==> config.mk <==
export PLATFORM = ihp-sg13g2
export DESIGN_NAME = universal_shift_register_flat
export DESIGN_NICKNAME = d
export VERILOG_FILES = /design/src/rtl/usr_pkg.sv /design/src/rtl/usr_if.sv /design/src/rtl/usr_shift_step.sv /design/src/rtl/universal_shift_register.sv /design/src/flat_wrapper.sv
export SDC_FILE = /design/constraint.sdc
export NUM_CORES = 1
export LEC_CHECK = 0
export BUFFER_PORTS_ARGS = -buffer_cell sg13g2_buf_2
export CAP_MARGIN = 20
export CELL_PAD_IN_SITES_DETAIL_PLACEMENT = 0
export CELL_PAD_IN_SITES_GLOBAL_PLACEMENT = 1
export CORE_AREA = 20 20 83 86
export CTS_CLUSTER_SIZE = 4
export DETAILED_ROUTE_END_ITERATION = 16
export DIE_AREA = 0 0 103 106
export PLACE_DENSITY = 0.69
export SYNTH_ARGS = -nofsm -noshare
export SYNTH_HDL_FRONTEND = slang
export SYNTH_SLANG_ARGS = --single-unit
export TNS_END_PERCENT = 20
==> constraint.sdc <==
create_clock -name clockPulse -period 3.1 [get_ports clockPulse]
set_input_delay 0 -clock clockPulse [delete_from_list [all_inputs] [get_ports clockPulse]]
set_output_delay 0 -clock clockPulse [all_outputs]
set_load 0.01 [all_outputs]
==> src/rtl/usr_pkg.sv <==
// Shared types and constants for the universal shift register.
package usr_pkg;

  typedef enum logic {
    IDLE  = 1'b0,
    BURST = 1'b1
  } state_t;

  localparam logic DIR_LEFT  = 1'b0;
  localparam logic DIR_RIGHT = 1'b1;

endpackage

==> src/rtl/usr_if.sv <==
// Control/data bundle of the universal shift register; master drives, slave is the register.
// Handshake: Start is sampled only while Busy=0; a burst runs while Busy=1 and ends
// with a one-cycle Done (never together with Busy); ParallelLoad aborts without Done.
interface usr_if #(
  parameter int WIDTH = 4,
  parameter int CNT_W = 3
);
  import usr_pkg::*;

  logic             ParallelLoad;
  logic             ShiftLeft;
  logic             ShiftRight;
  logic             Rotate;
  logic             ShiftInput;
  logic [WIDTH-1:0] Data;
  logic             Start;
  logic             Direction;
  logic [CNT_W-1:0] Count;
  logic [WIDTH-1:0] dataBus;
  logic             ShiftOutput;
  logic             Busy;
  logic             Done;
  state_t           fsmState;

  modport master (
    output ParallelLoad, ShiftLeft, ShiftRight, Rotate, ShiftInput, Data,
           Start, Direction, Count,
    input  dataBus, ShiftOutput, Busy, Done, fsmState
  );

  modport slave (
    input  ParallelLoad, ShiftLeft, ShiftRight, Rotate, ShiftInput, Data,
           Start, Direction, Count,
    output dataBus, ShiftOutput, Busy, Done, fsmState
  );

endinterface

==> src/rtl/usr_shift_step.sv <==
// Combinational one-position shifter shared by manual and burst shifts.
module usr_shift_step
  import usr_pkg::*;
#(
  parameter int WIDTH = 4
) (
  input  logic [WIDTH-1:0] value,
  input  logic             direction,
  input  logic             rotate,
  input  logic             shiftInput,
  output logic [WIDTH-1:0] nextValue,
  output logic             outBit
);

  logic fill;

  always_comb begin
    outBit    = 1'b0;
    fill      = 1'b0;
    nextValue = value;
    if (direction == DIR_LEFT) begin
      outBit    = value[WIDTH-1];
      fill      = rotate ? outBit : shiftInput;
      nextValue = {value[WIDTH-2:0], fill};
    end else begin
      outBit    = value[0];
      fill      = rotate ? outBit : shiftInput;
      nextValue = {fill, value[WIDTH-1:1]};
    end
  end

endmodule

==> src/rtl/universal_shift_register.sv <==
// Width-configurable shift register with load, manual shift/rotate and a counted burst engine.
module universal_shift_register
  import usr_pkg::*;
#(
  parameter int WIDTH = 4,
  parameter int CNT_W = 3
) (
  input logic clockPulse,
  input logic Reset,
  usr_if.slave bus
);

  localparam logic [CNT_W-1:0] CNT_ONE = {{(CNT_W-1){1'b0}}, 1'b1};

  state_t           state, nextState;
  logic [WIDTH-1:0] dataReg, dataNext;
  logic             shiftOutReg, shiftOutNext;
  logic             doneReg, doneNext;
  logic [CNT_W-1:0] remaining, remainingNext;
  logic             latchedDir, latchedDirNext;

  logic             stepDir;
  logic [WIDTH-1:0] stepValue;
  logic             stepOut;

  // Burst direction is frozen at Start; manual shifts resolve left-over-right.
  assign stepDir = (state == BURST) ? latchedDir
                 : (bus.ShiftLeft ? DIR_LEFT : DIR_RIGHT);

  usr_shift_step #(.WIDTH(WIDTH)) u_step (
    .value      (dataReg),
    .direction  (stepDir),
    .rotate     (bus.Rotate),
    .shiftInput (bus.ShiftInput),
    .nextValue  (stepValue),
    .outBit     (stepOut)
  );

  always_ff @(posedge clockPulse or negedge Reset) begin
    if (!Reset) begin
      state       <= IDLE;
      dataReg     <= '0;
      shiftOutReg <= 1'b0;
      doneReg     <= 1'b0;
      remaining   <= '0;
      latchedDir  <= DIR_LEFT;
    end else begin
      state       <= nextState;
      dataReg     <= dataNext;
      shiftOutReg <= shiftOutNext;
      doneReg     <= doneNext;
      remaining   <= remainingNext;
      latchedDir  <= latchedDirNext;
    end
  end

  always_comb begin
    nextState      = state;
    dataNext       = dataReg;
    shiftOutNext   = shiftOutReg;
    doneNext       = 1'b0;
    remainingNext  = remaining;
    latchedDirNext = latchedDir;
    case (state)
      IDLE: begin
        if (bus.ParallelLoad) begin
          dataNext     = bus.Data;
          shiftOutNext = 1'b0;
        end else if (bus.Start) begin
          latchedDirNext = bus.Direction;
          remainingNext  = bus.Count;
          if (bus.Count != '0) nextState = BURST;
          else                 doneNext  = 1'b1;
        end else if (bus.ShiftLeft || bus.ShiftRight) begin
          dataNext     = stepValue;
          shiftOutNext = stepOut;
        end
      end
      BURST: begin
        if (bus.ParallelLoad) begin
          dataNext      = bus.Data;
          shiftOutNext  = 1'b0;
          remainingNext = '0;
          nextState     = IDLE;
        end else begin
          dataNext      = stepValue;
          shiftOutNext  = stepOut;
          remainingNext = remaining - CNT_ONE;
          if (remaining == CNT_ONE) begin
            nextState = IDLE;
            doneNext  = 1'b1;
          end
        end
      end
      default: nextState = IDLE;
    endcase
  end

  assign bus.dataBus     = dataReg;
  assign bus.ShiftOutput = shiftOutReg;
  assign bus.Busy        = (state == BURST);
  assign bus.Done        = doneReg;
  assign bus.fsmState    = state;

endmodule

==> src/flat_wrapper.sv <==
// flat-port wrapper written by rule: the top's interface ports become plain ports
module universal_shift_register_flat import usr_pkg::*;
#(
  parameter int WIDTH = 4,
  parameter int CNT_W = 3
)
  (clockPulse, Reset, bus_ParallelLoad, bus_ShiftLeft, bus_ShiftRight, bus_Rotate, bus_ShiftInput, bus_Data, bus_Start, bus_Direction, bus_Count, bus_dataBus, bus_ShiftOutput, bus_Busy, bus_Done, bus_fsmState);
  usr_if #(.WIDTH(WIDTH), .CNT_W(CNT_W)) bus_i ();
  input logic clockPulse;
  input logic Reset;
  input wire logic [$bits(bus_i.ParallelLoad)-1:0] bus_ParallelLoad;
  input wire logic [$bits(bus_i.ShiftLeft)-1:0] bus_ShiftLeft;
  input wire logic [$bits(bus_i.ShiftRight)-1:0] bus_ShiftRight;
  input wire logic [$bits(bus_i.Rotate)-1:0] bus_Rotate;
  input wire logic [$bits(bus_i.ShiftInput)-1:0] bus_ShiftInput;
  input wire logic [$bits(bus_i.Data)-1:0] bus_Data;
  input wire logic [$bits(bus_i.Start)-1:0] bus_Start;
  input wire logic [$bits(bus_i.Direction)-1:0] bus_Direction;
  input wire logic [$bits(bus_i.Count)-1:0] bus_Count;
  output wire logic [$bits(bus_i.dataBus)-1:0] bus_dataBus;
  output wire logic [$bits(bus_i.ShiftOutput)-1:0] bus_ShiftOutput;
  output wire logic [$bits(bus_i.Busy)-1:0] bus_Busy;
  output wire logic [$bits(bus_i.Done)-1:0] bus_Done;
  output wire logic [$bits(bus_i.fsmState)-1:0] bus_fsmState;
  assign bus_i.ParallelLoad = bus_ParallelLoad;
  assign bus_i.ShiftLeft = bus_ShiftLeft;
  assign bus_i.ShiftRight = bus_ShiftRight;
  assign bus_i.Rotate = bus_Rotate;
  assign bus_i.ShiftInput = bus_ShiftInput;
  assign bus_i.Data = bus_Data;
  assign bus_i.Start = bus_Start;
  assign bus_i.Direction = bus_Direction;
  assign bus_i.Count = bus_Count;
  assign bus_dataBus = bus_i.dataBus;
  assign bus_ShiftOutput = bus_i.ShiftOutput;
  assign bus_Busy = bus_i.Busy;
  assign bus_Done = bus_i.Done;
  assign bus_fsmState = bus_i.fsmState;
  universal_shift_register #(.WIDTH(WIDTH), .CNT_W(CNT_W)) u_core (.clockPulse(clockPulse), .Reset(Reset), .bus(bus_i));
endmodule
==> metrics.md, run 1 <==
| Metric | Value |
|---|---|
| Status | completed |
| Dpl hpwl | 1.987 mm |
| Synth Register Bits | 11 |
| Die X | 103 um |
| Max cap viols | 0 |
| Internal power | 286.2 uW |
| Max-fanout violation count | 0 |
| Post-synthesis simple-gate area fraction | 17.41% |
| TritonCTS buffer count | 3 |
| GR Util All Layers | 3.217% |
| Net Sw Frac | 23.02% |
| P_sw | 85.65 uW |
| WP data arrival | 1130 ps |
| RSZ-0062 raised after global routing | false |
| Sequential area share after synthesis | 43.81% |
| Worst path depth | 3 |
| Fraction of layout cells with a size suffix above 1 | 27.62% |
| Area of the multi-input gates | 587.9 sq um |
| Clk Latency, worst-skew pair | 170 ps |
| First-pass GRT wire length | 3.816 mm |
| Crit share post-route | 35.41% |
| DR vias/cell | 5.581 |
| Cell Area, Synth | 0.001230 sq mm |
| N_diodes | 0 |
| Register area | 538.9 sq um |
| Post-route cell area | 0.001433 sq mm |
| Multiplexer share of the synthesized area | 9.293% |
| Peak supply drop | 1062 uV |
| PD cells | 259.5 mW/mm^2 |
| Yosys cell types | 18 |
| Synth area leader | dfrbpq_1 |
| Total grt overflow | 0 |
| Setup violators final | 0 |
| Critical path capture point type | flip-flop |
| Clock Power Share | 13.9% |
| Crit path time final | 1098 ps |
| Largest net degree at the start of global routing | 9 |
| Area of the core | 0.003774 sq mm |
| Ys Warns | 1 |
| Residual DRC | 0 |
| Static Leak | 149.8 nW |
| CTS Hold Bufs | 0 |
| Commonest cells post-synth | 11 x dfrbpq_1, 10 x o21ai_1, 8 x inv_1 |
| Die span in y | 106 um |
| WL Metal4 | 14 um |
| Slew of the pin with the lowest slew margin | 392.4 ps |
| Synthesized area per cell | 15.77 sq um |
| Post-layout util | 37.98% |
| Seq pwr share | 63.4% |
| Buffer levels on the longest clock path | 2 |
| Well Taps | 0 |
| Synthesized instance count | 78 |
| Starting density of the core | 32.60% |
| Cell chain of the critical path | o21ai_1 -> mux2_2 -> a221oi_1 |
| Fill count | 262 |
| Max Clk Rate | 0.9111 GHz |
| Worst path required time | 3130 ps |
| Crit-path slowest cell | o21ai_1 |
| WL final | 2.431 mm |
| CTS tree | done |
| Cell family with most CP delay | compound AO/OA/AOI/OAI gates |
| Antenna violations before repair | 0 |
| Row cnt | 16 |
| Total Nets Final | 122 |
| Count leader, synth | dfrbpq_1 |
| Metal3 WL | 1.054 mm |
| Yosys top cell area share | 43.81% |
| Layout Skew | 1.714 ps |
| Buffers on Ports | 23 |
| Clock sink count | 11 |
| Worst reg2reg startpoint | u_core.bus.Busy |
| P&R area growth vs syn | 16.52% |
| Clk slew on worst S/H paths | 70 ps |
| DR vias | 586 |
| WL per Instance | 23.15 um |
| Max FO, Critical Path | 6 |
| Die area | 0.01092 sq mm |
| Placed Area | 0.001401 sq mm |
| Final GP Congestion | 0.4696 |
| Logic pwr share | 22.7% |
| Setup tns final | 0 ps |
| H-tree levels | 1 |
| Initial DRC Count | 22 |
| Crit path buffers/inverters | 0 |
| Syn Nets | 94 |
| Hold Vio Cnt, Final | 0 |
| Slowest stage delay, CP | 350 ps |
| Post-synthesis xor/xnor area fraction | 2.360% |
| Hold/Removal Path Class | in -> reg |
| Slew headroom | 84.35% |
| End point of the critical path | u_core.bus.dataBus[1] |
| Setup slack, reg-to-reg | 2000 ps |
| Cells on worst reg2reg path | 3 |
| Primary FF master, synth | dfrbpq_1 |
| Metal2 Routed Length | 1.362 mm |
| Number of global-route vias before repair | 627 |
| Critical path class | reg -> reg |
| PostCTS Resize Cnt | 0 |
| TritonRoute pass-1 iters | 4 |
| Compound-cell area share of the yosys netlist | 18.72% |
| Crit path launch | u_core.bus.Busy |
| Io pins | 24 |
| Top cells by area, synth | dfrbpq_1 44%, o21ai_1 7.4%, mux2_2 4.9%, mux2_1 4.4%, a21o_1 4.1% |
| Root Driver | buf_2 |
| Main combinational cell family by area after synthesis | compound AO/OA/AOI/OAI gates |
| Setup Buffers After CTS | 0 |
| Post-route ant nets | 0 |
| Slew Viols, Final | 0 |
| Worst R2R End | u_core.bus.dataBus[1] |
| CP Launch Type | flip-flop |
==> flip-flops by register name, summed over array words and instances, names as in the netlist <==
register	cells
u_core.bus.ShiftOutput	1
u_core.remaining	3
u_core.bus.Busy	1
u_core.bus.dataBus	4
u_core.latchedDir	1
u_core.bus.Done	1
==> layer usage <==
metal,vias up,GRT usage [%],share of wire [%]
Metal1,327,-,-
Metal4,0,0,0.58
Metal5,-,0,0
Metal2,257,8.690,56
Metal3,2,4.773,43
==> worst min-delay path by stage <==
stage,cells after the start,slack [ps],startpoint,endpoint
finish,3,9,bus_Data[2],u_core.bus.dataBus[2]
global route,2,8,bus_Direction,u_core.latchedDir
CTS,3,8,bus_Data[2],u_core.bus.dataBus[2]
detailed placement,3,190,bus_Data[2],u_core.bus.dataBus[2]
global placement,3,190,bus_Data[2],u_core.bus.dataBus[2]
floorplan,0,100,Reset,u_core.bus.Busy
==> layout make-up <==
cell class	count	share of cell area, %
multi-input combinational	56	41.01
timing repair buffer	26	16.08
inverter	8	3.038
clock buffer	3	1.899
clock inverter	1	0.3797
sequential	11	37.59
==> logic make-up (layout without fill, tap and decap cells) <==
kind of cell	Yosys count	after routing
simple gates	26	26
compound gates	22	22
flops	11	11
buf+inv	11	38
mux	6	6
xor+xnor	2	2
==> worst reg2reg max path, delay by kind of cell (launching register included) <==
kind	cells	stage delay, ps
mux	1	260
compound gates	2	480
flops	1	230
==> placed cells by master (no fill, tap or decap) <==
master / count
buf_2: 26
dfrbpq_1: 11
o21ai_1: 10
inv_1: 9
nor2_1: 6
nand2_1: 6
nand2b_1: 4
nor3_1: 4
nor2b_1: 4
a21o_1: 4
a22oi_1: 3
a21oi_1: 3
mux2_2: 3
mux2_1: 3
buf_1: 3
xnor2_1: 2
and2_1: 2
a221oi_1: 2
==> power by group through the flow <==
stage / clock (mW) / sequential, mW / combinational [mW]
after floorplan: 0 / 0.239 / 0.0601
after global placement: 0 / 0.239 / 0.0847
final: 0.0519 / 0.236 / 0.0843
after detailed placement: 0 / 0.239 / 0.0848
after CTS: 0.0537 / 0.235 / 0.0857
after global routing: 0.0587 / 0.238 / 0.0938
==> per-stage QoR <==
stage          total power [mW]  setup WS [ps]  hold WS [ps]  cells
2_1_floorplan            0.2988           2038         97.01     78
3_3_place_gp             0.3238           2044         187.5    101
3_5_place_dp             0.3241           2016         193.6    101
4_1_cts                  0.3748           1994         7.688    105
5_1_grt                  0.3906           1921         7.846    105
6_report                 0.3720           2002         9.372    105
Note: power is estimated with default switching activity, not from simulation.
==> run 2: changes to the inputs <==
--- a/config.mk
+++ b/config.mk
@@ -5,6 +5,7 @@
 export SDC_FILE = /design/constraint.sdc
 export NUM_CORES = 1
 export LEC_CHECK = 0
+export ABC_AREA = 1
 export BUFFER_PORTS_ARGS = -buffer_cell sg13g2_buf_2
 export CAP_MARGIN = 20
 export CELL_PAD_IN_SITES_DETAIL_PLACEMENT = 0
@@ -13,7 +14,7 @@
 export CTS_CLUSTER_SIZE = 4
 export DETAILED_ROUTE_END_ITERATION = 16
 export DIE_AREA = 0 0 103 106
-export PLACE_DENSITY = 0.69
+export PLACE_DENSITY = 0.7
 export SYNTH_ARGS = -nofsm -noshare
 export SYNTH_HDL_FRONTEND = slang
 export SYNTH_SLANG_ARGS = --single-unit
==> constraint.sdc (replaced) <==
create_clock -name clockPulse -period 1.1 [get_ports clockPulse]
set_input_delay 0 -clock clockPulse [delete_from_list [all_inputs] [get_ports clockPulse]]
set_output_delay 0 -clock clockPulse [all_outputs]
set_load 0.01 [all_outputs]
==> metrics.md, run 2 <==
| Metric | Value |
|---|---|
| Status | completed |
| Final GP Congestion | 0.4995 (+6.4%) |
| Antenna violations before repair | 0 (unchanged) |
| WP data arrival | 930 ps (-200 ps) |
| Slowest stage delay, CP | 270 ps (-80 ps) |
| Area of the core | 0.003774 sq mm (unchanged) |
| Max-fanout violation count | 0 (unchanged) |
| Worst R2R End | u_core.bus.dataBus[3] |
| Count leader, synth | nand2_1 |
| Dpl hpwl | 2.133 mm (+7.3%) |
| PD cells | 728.6 mW/mm^2 (+180%) |
| Post-route cell area | 0.001442 sq mm (+0.63%) |
| Hold/Removal Path Class | in -> reg |
| Area of the multi-input gates | 555.2 sq um (-5.6%) |
| Clock sink count | 11 (unchanged) |
| Clk Latency, worst-skew pair | 170 ps (about the same) |
| Post-route ant nets | 0 (unchanged) |
| RSZ-0062 raised after global routing | false |
| Setup tns final | 0 ps (unchanged) |
| DR vias/cell | 5.300 (-5.0%) |
| Initial DRC Count | 46 (+110%) |
| Cell chain of the critical path | inv_4 -> nand3_1 -> nand2_2 -> nor2_2 -> nand2_1 -> nand2_1 |
| Layout Skew | 11.09 ps (+9.377 ps) |
| Power, Total | 1.051 mW (+180%) |
| First-pass GRT wire length | 4.226 mm (+11%) |
| Setup slack, reg-to-reg | 220 ps (-1780 ps) |
| Ys Warns | 1 (unchanged) |
| PostCTS Resize Cnt | 0 (unchanged) |
| Clk slew on worst S/H paths | 70 ps (about the same) |
| Commonest non-fill, non-tap cells in the layout | 26 x nand2_1, 26 x buf_2, 14 x inv_1 |
| Max FO, Critical Path | 6 (unchanged) |
| Peak supply drop | 3189 uV (+200%) |
| Post-layout util | 38.22% (+0.24 points) |
| Cells on worst reg2reg path | 6 (+3) |
| Fraction of layout cells with a size suffix above 1 | 25.83% (-1.8 points) |
| Crit path time final | 882.0 ps (-215.6 ps) |
| Crit share post-route | 80.18% (+45 points) |
| Total grt overflow | 0 (unchanged) |
| Commonest cells post-synth | 26 x nand2_1, 13 x inv_1, 11 x dfrbpq_1 |
| Synth area leader | dfrbpq_1 |
| Synth Register Bits | 11 (unchanged) |
| GR Util All Layers | 3.612% (+0.39 points) |
| Yosys top cell area share | 45.14% (+1.3 points) |
| Top cells by area, synth | dfrbpq_1 45%, nand2_1 16%, a21oi_1 7.6%, inv_1 5.9%, o21ai_1 5.3% |
| Max cap viols | 0 (unchanged) |
| Buffers on Ports | 23 (unchanged) |
| Slew Viols, Final | 0 (unchanged) |
| TritonCTS buffer count | 3 (unchanged) |
| Die X | 103 um (unchanged) |
| Worst path required time | 1150 ps (-1980 ps) |
| CP Launch Type | flip-flop |
| Main combinational cell family by area after synthesis | simple AND/OR/NAND/NOR gates |
| CTS tree | done |
| H-tree levels | 1 (unchanged) |
| Max Clk Rate | 1.134 GHz (+24%) |
| Synthesized instance count | 92 (+18%) |
| Cell repeated most along the worst path | nand2_1 |
| WL final | 2.574 mm (+5.9%) |
| CTS Hold Bufs | 0 (unchanged) |
| P&R area growth vs syn | 20.82% |
| Synthesized area per cell | 12.98 sq um (-18%) |
| Largest register FFs | 4 (unchanged) |
| Worst reg2reg startpoint | u_core.bus.Busy |
| End point of the critical path | u_core.bus.dataBus[3] |
| WL per Instance | 21.45 um (-7.4%) |
| Hold Vio Cnt, Final | 0 (unchanged) |
| Well Taps | 0 (unchanged) |
| N_diodes | 0 (unchanged) |
| Die area | 0.01092 sq mm (unchanged) |
| Static Leak | 148.6 nW (-0.75%) |
| Syn Nets | 108 (+15%) |
| Critical path capture point type | flip-flop |
| Placed Area | 0.001410 sq mm (+0.65%) |
| Compound-cell area share of the yosys netlist | 15.65% (-3.1 points) |
| Number of global-route vias before repair | 709 (+13%) |
| Row cnt | 16 (unchanged) |
| DR vias | 636 (+8.5%) |
| Buffer levels on the longest clock path | 2 (unchanged) |
| Crit path launch | u_core.bus.Busy |
| Post-placement worst setup slack | 239.5 ps (-1777 ps) |
| Cell Area, Synth | 0.001194 sq mm (-2.9%) |
| Post-synthesis simple-gate area fraction | 29.18% (+12 points) |
| Residual DRC | 0 (unchanged) |
| Primary FF master, synth | dfrbpq_1 |
| TritonRoute pass-1 iters | 4 (unchanged) |
| Register area | 538.9 sq um (unchanged) |
| Yosys cell types | 17 (-1) |
| Slew headroom | 90.42% (+6.1 points) |
| Total Nets Final | 137 (+12%) |
| Fill count | 263 (+0.38%) |
| Setup violators final | 0 (unchanged) |
| PnR worst setup slack | 218.0 ps (-1784 ps) |
| Crit-path slowest cell | dfrbpq_1 |
| Post-synthesis xor/xnor area fraction | 0% (-2.4 points) |
| Sequential area share after synthesis | 45.14% (+1.3 points) |
| Largest net degree at the start of global routing | 8 (-1) |
| Io pins | 24 (unchanged) |
| Setup Buffers After CTS | 0 (unchanged) |
| Starting density of the core | 31.63% (-0.96 points) |
| Die span in y | 106 um (unchanged) |
| Multiplexer share of the synthesized area | 1.672% (-7.6 points) |
| Slew of the pin with the lowest slew margin | 240.1 ps (-152.2 ps) |
| Critical path class | reg -> reg |
| Root Driver | buf_2 |
## run 2: cell count changes in the layout (fill, tap and decap cells not counted), moves of 4 or more
cell / delta
a21o_1: -4
a21oi_1: +7
inv_1: +5
nand2_1: +20
nand3_1: +6
## run 2: report_power, final
part           internal, mW  total, mW  switching (mW)
sequential            0.631      0.674          0.0431
clock                0.0574      0.144          0.0866
combinational        0.0994      0.233           0.133
## run 2: kinds of logic (layout without fill, tap and decap cells)
group / count (synthesis) / in the layout
compound gates: 20 / 20
simple gates: 44 / 44
flops: 11 / 11
mux: 1 / 1
buf+inv: 16 / 44
## run 2: per-layer routing
metal   vias to the layer above  GRT usage [%]  routed length, um
Metal5                        -              0                  0
Metal4                        0              0                 21
Metal3                        6          5.201               1033
Metal2                      271          9.977               1520
Metal1                      359              -                  -
## run 2: stage by stage
step / hold slack (ps) / instances
2_1_floorplan: 97.01 / 92
3_3_place_gp: 204.3 / 116
3_5_place_dp: 206.5 / 116
4_1_cts: 32.33 / 120
5_1_grt: 17.75 / 120
6_report: 39.38 / 120
## run 2: critical path, delay by kind of cell (launching register included)
family,cells,cell delay (ps)
simple gates,5,420
buf+inv,1,60
flops,1,270
## run 2: cell type report
cell class                 instances  area share (%)
clock inverter                     1          0.3774
sequential                        11           37.36
timing repair buffer              25           15.47
multi-input combinational         65           38.49
clock buffer                       3           1.887
inverter                          15           6.415
## run 2: worst min path at each step
stage             startpoint           endpoint  cells after the start
2_1_floorplan          Reset    u_core.bus.Busy                      0
3_3_place_gp   bus_Direction  u_core.latchedDir                      2
3_5_place_dp   bus_Direction  u_core.latchedDir                      2
4_1_cts        bus_Direction  u_core.latchedDir                      2
5_1_grt        bus_Direction  u_core.latchedDir                      2
6_report       bus_Direction  u_core.latchedDir                      2
==> run 3: changes to the inputs <==
==> constraint.sdc (replaced) <==
create_clock -name clockPulse -period 0.9 [get_ports clockPulse]
set_input_delay 0 -clock clockPulse [delete_from_list [all_inputs] [get_ports clockPulse]]
set_output_delay 0 -clock clockPulse [all_outputs]
set_load 0.01 [all_outputs]
==> metrics.md, run 3 (synthesis gave the netlist of run 2 again) <==
| Metric | Value |
|---|---|
| Fill count | 262 (-0.38%) |
| Largest register FFs | 4 (unchanged) |
| Fraction of layout cells with a size suffix above 1 | 28.69% (+2.9 points) |
| Metal3 WL | 1.029 mm (-0.39%) |
| CTS tree | done |
| Final GP Congestion | 0.5025 (+0.60%) |
| Logic pwr share | 22.9% (+0.8 points) |
| End point of the critical path | u_core.bus.dataBus[1] |
| Max-fanout violation count | 0 (unchanged) |
| Slew of the pin with the lowest slew margin | 201.0 ps (-39.18 ps) |
| Most common cell after layout, fill and taps aside | buf_2 |
| Slew Viols, Final | 0 (unchanged) |
| Root Driver | buf_2 |
| Crit path time final | 808.6 ps (-73.36 ps) |
| Setup tns final | 0 ps (unchanged) |
| Max FO, Critical Path | 7 (+1) |
| Hold Vio Cnt, Final | 0 (unchanged) |
| Io pins | 24 (unchanged) |
| Row cnt | 16 (unchanged) |
| Antenna violations before repair | 0 (unchanged) |
| Total Nets Final | 139 (+1.5%) |
| Metal2 Routed Length | 1.541 mm (+1.4%) |
| WL final | 2.613 mm (+1.5%) |
| RSZ-0062 raised after global routing | true |
| WL Metal4 | 42 um (+100%) |
| Post-route ant nets | 0 (unchanged) |
| Crit share post-route | 89.85% (+9.7 points) |
| Clock sink count | 11 (unchanged) |
| Clock Power Share | 13.3% (-0.4 points) |
| Initial DRC Count | 42 (-8.7%) |
| Layout Skew | 5.009 ps (-6.082 ps) |
| Max cap viols | 0 (unchanged) |
| Starting density of the core | 31.63% (unchanged) |
| Total grt overflow | 0 (unchanged) |
| Critical path capture point type | flip-flop |
| Largest net degree at the start of global routing | 8 (unchanged) |
| Net Sw Frac | 25.21% (+0.19 points) |
| Die span in y | 106 um (unchanged) |
| Die area | 0.01092 sq mm (unchanged) |
| Worst R2R End | u_core.bus.dataBus[1] |
| P_sw | 326.7 uW (+24%) |
| Crit path launch | u_core.bus.Busy |
| P&R area growth vs syn | 23.10% |
| Placed Area | 0.001419 sq mm (+0.64%) |
| Clk Latency, worst-skew pair | 170 ps (about the same) |
| First-pass GRT wire length | 4.284 mm (+1.4%) |
| Setup slack, reg-to-reg | 90 ps (-130 ps) |
| Internal power | 969.2 uW (+23%) |
| Die X | 103 um (unchanged) |
| Peak supply drop | 5117 uV (+60%) |
| CP Launch Type | flip-flop |
| DR vias/cell | 5.361 (+1.1%) |
| TritonCTS buffer count | 3 (unchanged) |
| Power, Total | 1.296 mW (+23%) |
| Max Clk Rate | 1.237 GHz (+9.1%) |
| H-tree levels | 1 (unchanged) |
| Number of global-route vias before repair | 704 (-0.71%) |
| Well Taps | 0 (unchanged) |
| Post-route cell area | 0.001470 sq mm (+1.9%) |
| Residual DRC | 0 (unchanged) |
| Critical path class | reg -> reg |
| Static Leak | 147.2 nW (-0.96%) |
| TritonRoute pass-1 iters | 4 (unchanged) |
| Hold/Removal Path Class | in -> reg |
| Worst reg2reg startpoint | u_core.bus.Busy |
| DR vias | 654 (+2.8%) |
| Area of the core | 0.003774 sq mm (unchanged) |
| Slew headroom | 91.99% (+1.6 points) |
| Seq pwr share | 63.8% (-0.3 points) |
| Clk slew on worst S/H paths | 70 ps (about the same) |
| WP data arrival | 860 ps (-70 ps) |
| WL per Instance | 21.42 um (-0.15%) |
| Dpl hpwl | 2.181 mm (+2.2%) |
| Setup violators final | 0 (unchanged) |
| Status | completed |
| Buffer levels on the longest clock path | 2 (unchanged) |
| GR Util All Layers | 3.632% (+0.019 points) |
| N_diodes | 0 (unchanged) |
| Commonest non-fill, non-tap cells in the layout | 27 x buf_2, 26 x nand2_1, 14 x inv_1 |
| Cells on worst reg2reg path | 6 (unchanged) |
| Worst path required time | 950 ps (-200 ps) |
| Buffers on Ports | 23 (unchanged) |
| PD cells | 881.9 mW/mm^2 (+21%) |
==> run 3: cell count changes in the layout (fill, tap and decap cells not counted), sizes merged <==
cell and change:
buf +2
==> run 3: power by group through the flow <==
stage                     Sequential (mW)  Combinational, mW  Clock, mW
final                               0.827              0.296      0.173
after global routing                0.837              0.338      0.196
after CTS                           0.827              0.292      0.181
after detailed placement            0.839              0.289          0
after global placement              0.837              0.289          0
after floorplan                     0.833              0.167          0
==> run 3: worst min-delay path by stage <==
stage | startpoint | endpoint | cells after the start
floorplan | Reset | u_core.bus.Busy | 0
global placement | bus_Direction | u_core.latchedDir | 2
detailed placement | bus_Direction | u_core.latchedDir | 2
CTS | bus_Direction | u_core.latchedDir | 2
global route | bus_Direction | u_core.latchedDir | 2
finish | bus_Direction | u_core.latchedDir | 2
==> run 3: layout make-up <==
| class | count | area [sq um] | share of cell area, % |
|---|---|---|---|
| Sequential cell | 11 | 540.7 | 36.79 |
| Multi-Input combinational cell | 65 | 564.3 | 38.40 |
| Inverter | 15 | 92.53 | 6.296 |
| Clock buffer | 3 | 27.22 | 1.852 |
| Timing Repair Buffer | 27 | 239.5 | 16.30 |
| Clock inverter | 1 | 5.443 | 0.3704 |
==> run 3: worst max-delay path, cell delays in order (launching register included) <==
cell and delay [ps]:
dfrbpq_2 230, inv_4 40, nand2_1 30, nand2_1 140, o21ai_1 130, nand2_1 70, nand2_1 40
==> run 3: metrics by stage <==
stage          utilization [%]  hold WS [ps]  setup WS, ps  instances
6_report                 38.94         37.23         91.37        122
5_1_grt                  38.94         24.82         3.364        122
4_1_cts                  38.46         29.42         34.15        121
3_5_place_dp             37.60         204.6         66.30        117
3_3_place_gp             37.60         203.5         58.70        117
2_1_floorplan                -         97.01         100.2         92
==> run 3: metal layers <==
layer / global-route usage [%] / part of all wire, % / up-vias
Metal5: 0 / 0 / -
Metal4: 0 / 1.6 / 0
Metal3: 5.300 / 39 / 11
Metal2: 9.931 / 59 / 278
Metal1: - / - / 365
==> run 3: what timing repair did <==
item	4_1_cts	5_1_grt
hold buffers	0	0
setup endpoints to repair	0	8
resized for setup	0	3
setup buffers	0	1
